File: config.mk
export PLATFORM = asap7
export DESIGN_NAME = filter_frame_ctrl
export DESIGN_NICKNAME = d
export VERILOG_FILES = /design/src/rtl/filter_pkg.sv /design/src/rtl/filter_line_timer.sv /design/src/rtl/filter_frame_ctrl.sv
export SDC_FILE = /design/constraint.sdc
export NUM_CORES = 1
export LEC_CHECK = 0
export BUFFER_PORTS_ARGS = -buffer_cell BUFx4_ASAP7_75t_R
export CORE_ASPECT_RATIO = 0.8
export CORE_MARGIN = 1
export CORE_UTILIZATION = 55
export CORNER = WC
export DETAILED_ROUTE_END_ITERATION = 12
export GPL_TIMING_DRIVEN = 0
export PLACE_DENSITY = 0.77
export SYNTH_ARGS = -nofsm -noshare
export SYNTH_HDL_FRONTEND = slang
export SYNTH_SLANG_ARGS = --single-unit
export TNS_END_PERCENT = 5
File: constraint.sdc
# times in ps, capacitances in fF
create_clock -name clk -period 1320 [get_ports clk]
set_input_delay 132 -clock clk [delete_from_list [all_inputs] [get_ports clk]]
set_output_delay 132 -clock clk [all_outputs]
set_load 5 [all_outputs]
File: src/rtl/filter_pkg.sv
// filter_pkg: shared controller state encoding and default frame geometry.
package filter_pkg;
    localparam int DEF_H_RES = 170;
    localparam int DEF_V_RES = 240;
    typedef enum logic [2:0] {IDLE, FEED, HBLANK, FLUSH, DRAIN, DONE} state_t;
endpackage

File: src/rtl/filter_line_timer.sv
// filter_line_timer: column, blank and line counters with line-end and blank-end strobes.
module filter_line_timer #(
    parameter int H_RES   = 170,
    parameter int H_BLANK = 16,
    parameter int LINES   = 243
) (
    input  logic                         clk,
    input  logic                         reset,
    input  logic                         clr,
    input  logic                         act,
    input  logic                         blk,
    output logic [$clog2(H_RES+1)-1:0]   col,
    output logic [$clog2(LINES+1)-1:0]   line,
    output logic                         line_end,
    output logic                         blank_end
);
    localparam int CW = $clog2(H_RES+1);
    localparam int BW = $clog2(H_BLANK+1);
    logic [BW-1:0] bcnt;
    assign line_end  = act && col == CW'(H_RES-1);
    assign blank_end = blk && bcnt == BW'(H_BLANK-1);
    always_ff @(posedge clk or posedge reset) begin
        if (reset) begin
            col  <= '0;
            bcnt <= '0;
            line <= '0;
        end else if (clr) begin
            col  <= '0;
            bcnt <= '0;
            line <= '0;
        end else begin
            if (act) col <= line_end ? '0 : col + 1'b1;
            if (blk) bcnt <= blank_end ? '0 : bcnt + 1'b1;
            if (line_end) line <= line + 1'b1;
        end
    end
endmodule

File: src/rtl/filter_frame_ctrl.sv
// filter_frame_ctrl: sequences one frame of reads, zero-filled flush lines and result writes.
// Macro FILTER_CTRL_TIMEOUT_EN adds a DRAIN timeout (TIMEOUT_CYC) that forces DONE and sets o_timeout.
module filter_frame_ctrl
    import filter_pkg::*;
#(
    parameter int H_RES       = DEF_H_RES,
    parameter int V_RES       = DEF_V_RES,
    parameter int H_BLANK     = 16,
    parameter int FLUSH_LINES = 3,
    parameter int ADDR_W      = 17
`ifdef FILTER_CTRL_TIMEOUT_EN
    , parameter int TIMEOUT_CYC = 4096
`endif
) (
    input  logic              clk,
    input  logic              reset,
    input  logic              i_start,
    output logic              o_busy,
    output logic              o_done,
    output logic              o_rd_en,
    output logic [ADDR_W-1:0] o_rd_addr,
    output logic              o_de,
    output logic              o_zero_fill,
    input  logic              i_f_de,
    output logic              o_wr_en,
    output logic [ADDR_W-1:0] o_wr_addr,
    output logic              o_timeout
);
    localparam int LINES = V_RES + FLUSH_LINES;
    localparam int TOTAL = H_RES * V_RES;
    localparam int OW    = $clog2(TOTAL+1);
    localparam int CW    = $clog2(H_RES+1);
    localparam int LW    = $clog2(LINES+1);
    state_t state, state_nx;
    logic [CW-1:0] col;
    logic [LW-1:0] line;
    logic [OW-1:0] ocnt;
    logic line_end, blank_end, run, reached, tmo_hit, de_q, zf_q;

    assign run     = state inside {FEED, HBLANK, FLUSH, DRAIN};
    assign reached = ocnt == OW'(TOTAL);

    // Flush lines reuse the HBLANK state for their gaps; the line count tells them apart.
    filter_line_timer #(.H_RES(H_RES), .H_BLANK(H_BLANK), .LINES(LINES)) u_timer (
        .clk       (clk),
        .reset     (reset),
        .clr       (state == IDLE),
        .act       (state == FEED || state == FLUSH),
        .blk       (state == HBLANK),
        .col       (col),
        .line      (line),
        .line_end  (line_end),
        .blank_end (blank_end)
    );

`ifdef FILTER_CTRL_TIMEOUT_EN
    localparam int TW = $clog2(TIMEOUT_CYC+1);
    logic [TW-1:0] tcnt;
    logic tmo;
    assign tmo_hit   = state == DRAIN && !reached && tcnt == TW'(TIMEOUT_CYC-1);
    assign o_timeout = tmo;
    always_ff @(posedge clk or posedge reset) begin
        if (reset) begin
            tcnt <= '0;
            tmo  <= 1'b0;
        end else begin
            tcnt <= state == DRAIN ? tcnt + 1'b1 : '0;
            if (state == IDLE && i_start) tmo <= 1'b0;
            else if (tmo_hit) tmo <= 1'b1;
        end
    end
`else
    assign tmo_hit   = 1'b0;
    assign o_timeout = 1'b0;
`endif

    always_ff @(posedge clk or posedge reset) begin
        if (reset) state <= IDLE;
        else state <= state_nx;
    end

    always_comb begin
        state_nx = state;
        case (state)
            IDLE:    if (i_start) state_nx = FEED;
            FEED:    if (line_end) state_nx = HBLANK;
            HBLANK:  if (blank_end) state_nx = line < LW'(V_RES) ? FEED : FLUSH;
            FLUSH:   if (line_end) state_nx = line == LW'(LINES-1) ? DRAIN : HBLANK;
            DRAIN:   if (reached || tmo_hit) state_nx = DONE;
            DONE:    state_nx = IDLE;
            default: state_nx = IDLE;
        endcase
    end

    always_comb begin
        o_busy      = run;
        o_done      = state == DONE;
        o_rd_en     = state == FEED;
        o_rd_addr   = o_rd_en ? ADDR_W'(line) * ADDR_W'(H_RES) + ADDR_W'(col) : '0;
        o_de        = de_q;
        o_zero_fill = zf_q;
        o_wr_en     = i_f_de && run && !reached;
        o_wr_addr   = o_wr_en ? ADDR_W'(ocnt) : '0;
    end

    // de/zero_fill lag the feed by one cycle to match the source buffer read latency.
    always_ff @(posedge clk or posedge reset) begin
        if (reset) begin
            de_q <= 1'b0;
            zf_q <= 1'b0;
            ocnt <= '0;
        end else begin
            de_q <= state == FEED || state == FLUSH;
            zf_q <= state == FLUSH;
            if (state == IDLE) ocnt <= '0;
            else if (o_wr_en) ocnt <= ocnt + 1'b1;
        end
    end
endmodule

After elaboration in Yosys (flattened, before gate mapping)
Index checks and enable logic that the tools add are counted.
{"block": "totals", "ff_bits": 42, "latch_bits": 0, "ram_bits": 0, "mem_bits_ro": 0, "input_bits": 4, "out_inout_bits": 41, "elab_cells": 61, "n_memories": 0}
{"block": "op_classes", "addsub": 5, "multipliers": 1, "n_div": 0, "order_cmp": 1, "eq_ne": 14, "shift": 0, "n_mux": 20, "bitwise": 0, "reduce_logical": 13}
{"operator": "16-bit 2-to-1 mux", "count": 3}
{"operator": "8-bit 2-to-1 mux", "count": 5}
{"operator": "3-bit 2-to-1 mux", "count": 6}
{"operator": "16-bit by 8-bit adder with 17-bit output", "count": 1}
{"operator": "17-bit 2-to-1 mux", "count": 1}
{"operator": "16-bit by 1-bit adder with 16-bit output (second input constant)", "count": 1}
{"operator": "8-bit by 1-bit adder with 8-bit output (second input constant)", "count": 2}
{"operator": "16-bit == test (second input constant)", "count": 1}
{"operator": "8-bit == test (second input constant)", "count": 2}
{"operator": "8-bit by 7-bit multiplier with 15-bit output (second input constant)", "count": 1}
{"operator": "5-bit 2-to-1 mux", "count": 3}
{"operator": "3-bit case mux with 5 select lines", "count": 1}
{"operator": "8-bit < comparator (second input constant)", "count": 1}
{"operator": "2-bit nonzero test", "count": 4}
{"operator": "3-bit by 2-bit == test with 1-bit output (second input constant)", "count": 2}
{"operator": "3-bit == test (second input constant)", "count": 2}
{"operator": "2-bit != test (second input constant)", "count": 3}
{"operator": "5-bit by 1-bit adder with 5-bit output (second input constant)", "count": 1}
{"operator": "5-bit by 4-bit == test with 1-bit output (second input constant)", "count": 1}
{"operator": "5-bit AND reduction", "count": 1}
{"operator": "1-bit logical AND", "count": 4}
{"operator": "2-bit by 1-bit != test with 1-bit output (second input constant)", "count": 2}
{"operator": "4-bit nonzero test", "count": 1}
{"operator": "3-bit by 1-bit == test with 1-bit output (second input constant)", "count": 1}
{"operator": "other kinds (4)", "count": 4}

Longest topological paths before layout
Gate-level depths: netlist of the first run.
{"block": "logic_depth", "depth_word": 6, "depth_mapped": 17, "depth_no_buf": 16}

By module
From an unflattened synthesis of the first run, not the netlist that was laid out.
{"block": "unflattened", "cells_unflattened": 462, "hier_area_um2": 59.414}
{"mod": "filter_frame_ctrl", "n_inst": 1, "cells_each": 350, "area_per_inst_um2": 43.419, "seq_area_each_um2": 7.961}
{"mod": "filter_line_timer", "n_inst": 1, "cells_each": 112, "area_per_inst_um2": 15.994, "seq_area_each_um2": 7.961}

Worst setup path before layout of the first run
No wires, ideal clock.
{"block": "synth_path", "path_type": "flip-flop to output port", "start": "register u_timer.line[1]", "end": "output o_rd_addr[15]", "t_arrival_ps": 1027.4, "required_time_ps": 1188.0, "slack_ps": 160.6, "path_stages_with_launch": 15, "n_path_buf": 0, "cell_sequence": "DFFASRHQNx1 XNOR2x2 FAx1 INVx1 XNOR2x2 FAx1 FAx1 INVx1 OR3x1 AO21x1 AO21x1 AOI21x1 XNOR2x2 AND4x2 OA31x2"}
{"block": "synth_between", "elab_chain_cells": 3}
{"element": "start: declaration", "line": "filter_line_timer.sv:13", "rtl": "output logic [$clog2(LINES+1)-1:0] line,"}
{"element": "start signal: assignment", "line": "filter_line_timer.sv:34", "rtl": "if (line_end) line <= line + 1'b1;"}
{"element": "8-bit by 7-bit multiplier with 15-bit output", "line": "filter_frame_ctrl.sv:99", "rtl": "o_rd_addr = o_rd_en ? ADDR_W'(line) * ADDR_W'(H_RES) + ADDR_W'(col) : '0;"}
{"element": "16-bit by 8-bit adder with 17-bit output", "line": "filter_frame_ctrl.sv:99"}
{"element": "17-bit 2-to-1 mux", "line": "filter_frame_ctrl.sv:99"}
{"element": "end: declaration", "line": "filter_frame_ctrl.sv:21", "rtl": "output logic [ADDR_W-1:0] o_rd_addr,"}
Every way passes these cells.

Worst setup path after layout of the first run
{"block": "layout_path", "start": "register u_timer.line[0]", "end": "output o_rd_addr[15]"}
The elaborated chain is that of the path after synthesis.

==> reports/qor.yml, run 1 <==
place_area_um2: 66.1
path_max_fanout: 8
pwr_density_cell_nw_per_um2: 1610
fin_nets: 560
postCtsResizedCells: 0
finClkSkew_ps: 5.93
gp_congestion: 0.567
vias: 4168
rr_worst_depth: 9
period_share_pct: 97.1
drv_slew: 0
wirelength_um: 1050
yosys.area.top_type: "DFFASRHQNx1"
max_stage_delay_ps: 149
die_x_um: 13.4
p_leak_nw: 931
final_cell_mix: "BUFx4, AND2x2, DFFASRHQNx1, TIEHIx1, INVx1"
antenna_cells: 0
viasPerCell: 6.84
ys_warn_count: 1
synth-seq-area-share_pct: 27.7
p_comb_share_pct: 53.9
syn_to_final_growth_pct: 16.9
layout.cells.most_common: "BUFx4"
clock.fmax_mhz: 780
antenna_left: 0
r2r_start: "ocnt[0]$_DFFE_PP0P_"
clockBufferDepth: 2
wl_m2_um: 419
rows: 33
drive_gt1_share_pct: 40.0
worst-endpoint-required_ps: 1188
core_area_um2: 102
routedWlPerCell_um: 1.73
die_y_um: 11.1
syn_inst: 444
clk_pin_slew_ps: 38
grt_pass1_vias: 3800
setup_tns_ps: 0
crit_type: "flop to primary output"
irDropWorstVdd_mv: 0.758
slew_headroom_pct: 45.3
setup_viol: 0
clockPowerShare_pct: 15.7
cts-root-buf: "BUFx4"
synth_top_area_share_pct: 27.7
drt_iter0_drc: 75
wl_m4_um: 111
rrSetupSlack_ps: 678
io_pins: 45
path_delay_family: "adder cells"
cp.arrival_ps: 1150
overflow: 0
cts-htree-levels: 2
path_buf_inv: 5
ys_ff_latch: 42
synthTopCellsByArea: "DFFASRHQNx1, XNOR2x2, AND2x2, NOR2x1, FAx1"
cp_slowest_cell: "FAx1"
tightestPinTransition_ps: 175
worstPathCellList: "BUFx6f -> OR2x2 -> BUFx6f -> FAx1 -> INVx1 -> XNOR2x2 -> FAx1 -> FAx1 -> INVx1 -> OR3x1 -> AO21x1 -> AO21x1 -> AOI21x1 -> XNOR2x2 -> AND4x2 -> OA31x2 -> BUFx4"
syn_area_um2: 57.5
first_pass_iters: 3
grt_max_degree: 22
async_flop_share_pct: 100
remaining_drc_errors: 0
status: "completed"
cts_tree: "done"
fin_crit_ps: 1282
cts_hold_buf: 0
start_kind: "flop"
initial_core_util_pct: 56.7
p_switching_mw: 0.0474
p_seq_share_pct: 30.4
critPathMostFrequentCell: "FAx1"
holdWs_ps: 95.6
syn-mean-instance-area_um2: 0.130
grt_pass1_wl_um: 1780
io_buffers: 41
routed-wl-m3_um: 497
hp-class: "primary input to async pin"
yosys.cell_types.count: 43
finalInstanceArea_um2: 67.3
endpoint_kind: "primary output"
cts_buffers: 5
track_usage_pct: 8.94
cap_violations: 0
yosys_most_used_dff: "DFFASRHQNx1"
insertion_delay_ps: 82
p_int_mw: 0.0600
hold_violations: 0
hpwl_um: 854
dieArea_um2: 150
swShare_pct: 43.7
numClockSinks: 42
rsz0062_at_grt: "no"
reg2reg_to: "ocnt[10]$_DFFE_PP0P_"
Yosys cell counts, types with 4 or more instances:
cell type and number:
DFFASRHQNx1 42, AOI21x1 5, XNOR2x2 27, AND2x2 42, OA21x2 11, MAJx2 6
AO21x1 20, INVx1 38, NOR2x1 34, FAx1 13, XNOR2x1 6, OR2x2 19
XOR2x2 15, OR3x1 25, AND3x1 26, BUFx2 18, OR4x1 9, NAND3x1 4
NAND2x1 29, OA211x2 4, OAI21x1 16
routing by layer:
metal | vias to the layer above | track usage (%) | part of all wire, %
M6 | 0 | 0 | 0
M1 | 1580 | - | -
M4 | 35 | 2.30 | 11
M7 | - | 0 | 0
M3 | 266 | 17.2 | 47
M5 | 0 | 1.42 | 2.2
M2 | 2287 | 22.7 | 40
kinds of logic after synthesis:
group | synth area share, %
other | 0.152
AOI/OAI and AO/OA | 13.9
xor gates and xnor gates | 13.5
and+or+nand+nor | 32.1
DFF | 27.7
adders and majority gates | 5.98
buffers and inverters | 6.66
registers in the layout (all words and copies together) (netlist names):
register,count
u_timer.line,8
state,3
ocnt,16
u_timer.bcnt,5
o_zero_fill,1
u_timer.col,8
o_de,1
worst min-delay path: stages:
cell and delay, ps:
BUFx4 34, INVx2 20, BUFx12f 33
layout make-up:
class / instances / area [µm²]
clock inverter: 1 / 0.0729
timing repair buffer: 49 / 5.15
inverter: 40 / 1.84
tap: 66 / 1.92
sequential: 42 / 15.9
clock buffer: 6 / 0.685
tie: 45 / 1.97
multi-input combinational: 336 / 37.7
buffer: 24 / 2.01
fill: 564 / 34.2
through the flow:
stage	setup WS, ps	std cells	utilization (%)	power (mW)
2_1_floorplan	161	487	-	0.0796
3_3_place_gp	41.2	594	64.6	0.0909
3_5_place_dp	28.6	596	65.1	0.0922
4_1_cts	3.55	605	66.0	0.109
5_1_grt	0.967	609	66.3	0.113
6_report	38.5	609	66.3	0.108
power by group through the flow:
stage | registers (mW) | logic, mW | clock network [mW]
after detailed placement | 0.0337 | 0.0585 | 0
after global placement | 0.0335 | 0.0573 | 0
after CTS | 0.0330 | 0.0587 | 0.0170
after global routing | 0.0334 | 0.0612 | 0.0181
after floorplan | 0.0328 | 0.0468 | 0
final | 0.0330 | 0.0584 | 0.0170
how the worst max path moves through the flow:
stage                                            from            end  slack, ps  cells past startpoint
final                     u_timer.line[0]$_DFFE_PP0P_  o_rd_addr[15]         38                     17
after global routing      u_timer.line[0]$_DFFE_PP0P_  o_rd_addr[15]          1                     17
after CTS                 u_timer.line[3]$_DFFE_PP0P_  o_rd_addr[15]          4                     15
after detailed placement  u_timer.line[1]$_DFFE_PP0P_  o_rd_addr[15]         29                     15
after global placement    u_timer.line[1]$_DFFE_PP0P_  o_rd_addr[15]         41                     15
after floorplan           u_timer.line[1]$_DFFE_PP0P_  o_rd_addr[15]        161                     14
what timing repair did:
action                     in CTS  in global routing
pin swaps                       1                  1
setup endpoints to repair       4                  3
setup buffers                   2                  4
hold endpoints to repair        0                  0
Power figures use the tool's default switching activity.
==> inputs of run 2 (changes only) <==
--- a/config.mk
+++ b/config.mk
@@ -6,13 +6,15 @@
 export NUM_CORES = 1
 export LEC_CHECK = 0
 export BUFFER_PORTS_ARGS = -buffer_cell BUFx4_ASAP7_75t_R
+export CELL_PAD_IN_SITES_DETAIL_PLACEMENT = 1
+export CELL_PAD_IN_SITES_GLOBAL_PLACEMENT = 1
 export CORE_ASPECT_RATIO = 0.8
 export CORE_MARGIN = 1
-export CORE_UTILIZATION = 55
+export CORE_UTILIZATION = 48
 export CORNER = WC
 export DETAILED_ROUTE_END_ITERATION = 12
 export GPL_TIMING_DRIVEN = 0
-export PLACE_DENSITY = 0.77
+export PLACE_DENSITY = 0.83
 export SYNTH_ARGS = -nofsm -noshare
 export SYNTH_HDL_FRONTEND = slang
 export SYNTH_SLANG_ARGS = --single-unit
==> run 2 against run 1 <==
  * First-iteration DRC count rose by 60%
  * Final area rose by 0.65%
  * Wire length rose by 13%
  * Setup slack improved by 41 ps
  * Flip-flop and latch count did not move
  * Non-clock buffer count rose by 3
  * Die area rose by 12%
  * Clock-buffer cell count fell by 1
  * Largest cell class unchanged
  * Critical path depth fell by 4
==> reports/qor.yml, run 2 (synthesis results as in run 1) <==
p_leak_nw: 939
r2r_start: "ocnt[0]$_DFFE_PP0P_"
hold_violations: 0
insertion_delay_ps: 85
antenna_left: 0
grt_pass1_wl_um: 1930
drive_gt1_share_pct: 40.4
track_usage_pct: 8.91
postCtsResizedCells: 0
crit_type: "flop to primary output"
top_regs: "ocnt x16, u_timer.col x8, u_timer.line x8"
clockBufferDepth: 2
finClkSkew_ps: 5.72
cap_violations: 0
setup_viol: 0
grt_max_degree: 22
dieArea_um2: 168
first_pass_iters: 4
io_pins: 45
pwr_density_cell_nw_per_um2: 1610
antenna_cells: 0
overflow: 0
irDropWorstVdd_mv: 0.773
rrSetupSlack_ps: 673
routedWlPerCell_um: 1.93
final_util_pct: 58.7
status: "completed"
die_y_um: 11.8
setup_tns_ps: 0
vias: 4187
slew_headroom_pct: 44.8
drv_slew: 0
seq_area_um2: 15.9
reg2reg_to: "ocnt[10]$_DFFE_PP0P_"
fin_crit_ps: 1241
worst-endpoint-required_ps: 1188
io_buffers: 41
cts-root-buf: "BUFx4"
largest_register_ffs: 16
gp_congestion: 0.566
cts-htree-levels: 2
fillCellCount: 851
grt_pass1_vias: 4008
hpwl_um: 942
core_area_um2: 115
rsz0062_at_grt: "no"
rows: 35
clk_pin_slew_ps: 41
numClockSinks: 42
clock.fmax_mhz: 806
cts_buffers: 5
die_x_um: 14.2
tightestPinTransition_ps: 177
endpoint_kind: "primary output"
multi_input_area_um2: 37.7
cp.arrival_ps: 1109
remaining_drc_errors: 0
fin_nets: 563
top_register: "ocnt"
initial_core_util_pct: 49.9
period_share_pct: 94.0
drt_iter0_drc: 120
final_cell_mix: "BUFx4, AND2x2, DFFASRHQNx1, TIEHIx1, INVx1"
cts_tree: "done"
layout.cells.most_common: "BUFx4"
wirelength_um: 1190
path_max_fanout: 10
viasPerCell: 6.79
syn_to_final_growth_pct: 17.7
hp-class: "primary input to async pin"
rr_worst_depth: 9
start_kind: "flop"
run 2: cell types whose count changed in the layout (fill, tap and decap cells not counted), sizes merged:
cell | previous run | this run
INV | 41 | 43
BUF | 79 | 81
run 2: per-layer routing:
metal / GRT usage [%] / vias to the layer above / wire length, µm
M1: - / 1587 / -
M2: 23.1 / 2373 / 507
M4: 2.14 / 31 / 94
M5: 1.48 / 0 / 24
M3: 16.9 / 196 / 564
M7: 0 / - / 0
M6: 0 / 0 / 0
run 2: how the worst max path moves through the flow:
stage	start	end	cells past startpoint
CTS	u_timer.line[3]$_DFFE_PP0P_	o_rd_addr[15]	15
floorplan	u_timer.line[1]$_DFFE_PP0P_	o_rd_addr[15]	14
global placement	u_timer.line[1]$_DFFE_PP0P_	o_rd_addr[15]	15
finish	u_timer.line[5]$_DFFE_PP0P_	o_rd_addr[15]	13
detailed placement	u_timer.line[1]$_DFFE_PP0P_	o_rd_addr[15]	15
global route	u_timer.line[0]$_DFFE_PP0P_	o_rd_addr[15]	18
run 2: where the power goes:
group          internal [mW]  switching (mW)  leakage, nW
Clock                0.00628          0.0106         12.1
Sequential            0.0275         0.00557         81.9
Combinational         0.0250          0.0331          845
Total                 0.0587          0.0492          939
run 2: per-stage QoR:
stage / setup WS, ps / std cells / area (µm²) / total power, mW / hold WS [ps]
detailed placement: 21.8 / 600 / 66.2 / 0.0927 / 98.7
CTS: 7.28 / 610 / 67.1 / 0.109 / 58.4
global route: 36.7 / 617 / 67.7 / 0.113 / 56.0
floorplan: 161 / 487 / 59.4 / 0.0796 / 92.6
global placement: 36.1 / 598 / 65.7 / 0.0912 / 95.6
finish: 79.4 / 617 / 67.7 / 0.109 / 59.0
run 2: timing repair:
| action | in CTS | in global routing |
|---|---|---|
| gates cloned | 0 | 0 |
| setup endpoints to repair | 5 | 4 |
| pin swaps | 3 | 2 |
| hold buffers | 0 | 0 |
| setup buffers | 2 | 7 |
run 2: final cells by class:
| type | instances | area share (%) |
|---|---|---|
| Inverter | 40 | 2.71 |
| Tie cell | 45 | 2.91 |
| Tap cell | 70 | 3.01 |
| Multi-Input combinational cell | 336 | 55.7 |
| Timing Repair Buffer | 52 | 8.07 |
| Clock buffer | 5 | 0.754 |
| Buffer | 24 | 2.97 |
| Clock inverter | 3 | 0.366 |
| Sequential cell | 42 | 23.5 |
run 2: critical path, stage by stage (launching register included):
cell and delay (ps):
DFFASRHQNx1 126, BUFx2 72, XNOR2x2 67, FAx1 139
INVx1 53, FAx1 151, XOR2x2 82, OA211x2 62
AOI21x1 41, AO21x1 48, AND3x1 40, AND4x2 56
OA31x2 43, BUFx4 42
==> inputs of run 3 (changes only) <==
--- a/config.mk
+++ b/config.mk
@@ -10,11 +10,11 @@
 export CELL_PAD_IN_SITES_GLOBAL_PLACEMENT = 1
 export CORE_ASPECT_RATIO = 0.8
 export CORE_MARGIN = 1
-export CORE_UTILIZATION = 48
+export CORE_UTILIZATION = 40
 export CORNER = WC
 export DETAILED_ROUTE_END_ITERATION = 12
 export GPL_TIMING_DRIVEN = 0
-export PLACE_DENSITY = 0.83
+export PLACE_DENSITY = 0.71
 export SYNTH_ARGS = -nofsm -noshare
 export SYNTH_HDL_FRONTEND = slang
 export SYNTH_SLANG_ARGS = --single-unit
==> run 3 against run 2 <==
  * First-iteration DRC count shrank 34%
  * Critical path depth rose by 4
  * Sequential share of layout area is essentially flat
  * Maximum frequency decreased by 1.6%
  * Largest power group unchanged
  * Combinational power about the same
  * Non-clock buffer count up 1
  * Global-route usage fell by 1.3 points
  * Highest routed layer unchanged
  * Register-to-register slack got worse by 4 ps
  * Utilization decreased by 10 points
  * Via count increased by 0.41%
  * Clock skew is 0.49 ps higher
  * Critical path type unchanged
  * Setup slack worse by 20 ps
==> reports/qor.yml, run 3 (synthesis results as in run 1) <==
crit_end: "o_rd_addr[15]"
rows: 39
rrSetupSlack_ps: 669
setup_tns_ps: 0
reg2reg_to: "ocnt[10]$_DFFE_PP0P_"
routed-wl-m3_um: 563
wirelength_um: 1200
final_cell_mix: "BUFx4, AND2x2, DFFASRHQNx1, TIEHIx1, INVx1"
clockBufferDepth: 2
finClkSkew_ps: 6.21
finalInstanceArea_um2: 67.8
multi_input_area_um2: 37.7
stdcell_count: 626
routedWlPerCell_um: 1.91
cp.arrival_ps: 1128
viasPerCell: 6.72
worst-endpoint-required_ps: 1188
dieArea_um2: 196
place_area_um2: 66.3
numClockSinks: 42
wl_m2_um: 546
layout.cells.most_common: "BUFx4"
cts_tree: "done"
holdWs_ps: 65.5
hp-class: "primary input to async pin"
antenna_left: 0
drt_iter0_drc: 79
largest_register_ffs: 16
cts-root-buf: "BUFx4"
r2r_start: "ocnt[0]$_DFFE_PP0P_"
start_kind: "flop"
p_leak_nw: 934
gp_congestion: 0.535
crit_type: "flop to primary output"
hold_violations: 0
grt_max_degree: 16
clock.fmax_mhz: 793
die_y_um: 12.7
layout_setup_ws_ps: 59.6
cts_buffers: 5
fin_crit_ps: 1260
remaining_drc_errors: 0
syn_to_final_growth_pct: 17.9
status: "completed"
path_max_fanout: 8
io_pins: 45
cts-htree-levels: 2
slew_headroom_pct: 45.2
seq_area_um2: 15.9
endpoint_kind: "primary output"
grt_pass1_wl_um: 1980
pwr_density_cell_nw_per_um2: 1610
antenna_cells: 0
cap_violations: 0
hpwl_um: 969
dp_slack_ps: 24.0
clk_pin_slew_ps: 42
tightestPinTransition_ps: 175
overflow: 0
insertion_delay_ps: 85
top_register: "ocnt"
period_share_pct: 95.5
grt_pass1_vias: 3986
cp-startpoint: "u_timer.line[0]$_DFFE_PP0P_"
drive_gt1_share_pct: 40.5
setup_viol: 0
track_usage_pct: 7.62
first_pass_iters: 4
irDropWorstVdd_mv: 0.646
postCtsResizedCells: 0
wl_m4_um: 67
rr_worst_depth: 9
vias: 4204
top_regs: "ocnt x16, u_timer.col x8, u_timer.line x8"
initial_core_util_pct: 41.0
fin_nets: 564
drv_slew: 0
core_area_um2: 140
die_x_um: 15.4
dp.cells: 609
fillCellCount: 990
io_buffers: 41
==> run 3: layout make-up <==
type / instances / area share [%]
tap: 78 / 3.35
buffer: 24 / 2.97
sequential: 42 / 23.5
clock inverter: 3 / 0.451
tie: 45 / 2.90
clock buffer: 5 / 0.752
timing repair buffer: 53 / 7.80
multi-input combinational: 336 / 55.6
inverter: 40 / 2.71
==> run 3: power breakdown <==
group          leakage [nW]  switching (mW)  internal [mW]  total [mW]
logic                   839          0.0331         0.0249      0.0588
registers              81.9         0.00552         0.0274      0.0330
clock network          13.6          0.0111        0.00656      0.0177
==> run 3: repair_timing <==
action	in CTS	in global routing
cloned	0	0
hold buffers	0	0
setup buffers	2	7
pin swaps	2	2
setup endpoints to repair	5	3
==> run 3: metal layers <==
layer | GRT usage (%) | vias to the layer above | share of wire (%)
M3 | 14.5 | 157 | 47
M1 | - | 1587 | -
M6 | 0 | 0 | 0
M4 | 1.88 | 33 | 5.6
M2 | 19.4 | 2427 | 46
M7 | 0 | - | 0
M5 | 1.42 | 0 | 1.8
==> run 3: worst min path at each step <==
| stage | start | end | slack [ps] | cells past startpoint |
|---|---|---|---|---|
| after floorplan | u_timer.bcnt[0]$_DFFE_PP0P_ | u_timer.bcnt[0]$_DFFE_PP0P_ | 93 | 1 |
| after global placement | u_timer.bcnt[0]$_DFFE_PP0P_ | u_timer.bcnt[0]$_DFFE_PP0P_ | 96 | 1 |
| after detailed placement | u_timer.bcnt[0]$_DFFE_PP0P_ | u_timer.bcnt[0]$_DFFE_PP0P_ | 99 | 1 |
| after CTS | reset | u_timer.line[1]$_DFFE_PP0P_ | 63 | 2 |
| after global routing | reset | state[2]$_DFFE_PP0P_ | 61 | 2 |
| final | reset | state[2]$_DFFE_PP0P_ | 66 | 2 |
==> run 3: stage by stage <==
step | power (mW) | utilization [%]
floorplan | 0.0796 | -
global placement | 0.0919 | 46.9
detailed placement | 0.0930 | 47.2
CTS | 0.111 | 47.9
global route | 0.115 | 48.3
finish | 0.110 | 48.3
==> run 3: worst max-delay path, cell delays in order, from the launching register on <==
cell and delay [ps]:
DFFASRHQNx1 101, BUFx6f 41, OR2x2 39, BUFx6f 28, FAx1 104, INVx1 45, XNOR2x2 68, FAx1 124
FAx1 84, INVx1 40, OR3x1 50, AO21x1 39, AO21x1 53, AOI21x1 32, XNOR2x2 48, AND4x2 60
OA31x2 43, BUFx4 42
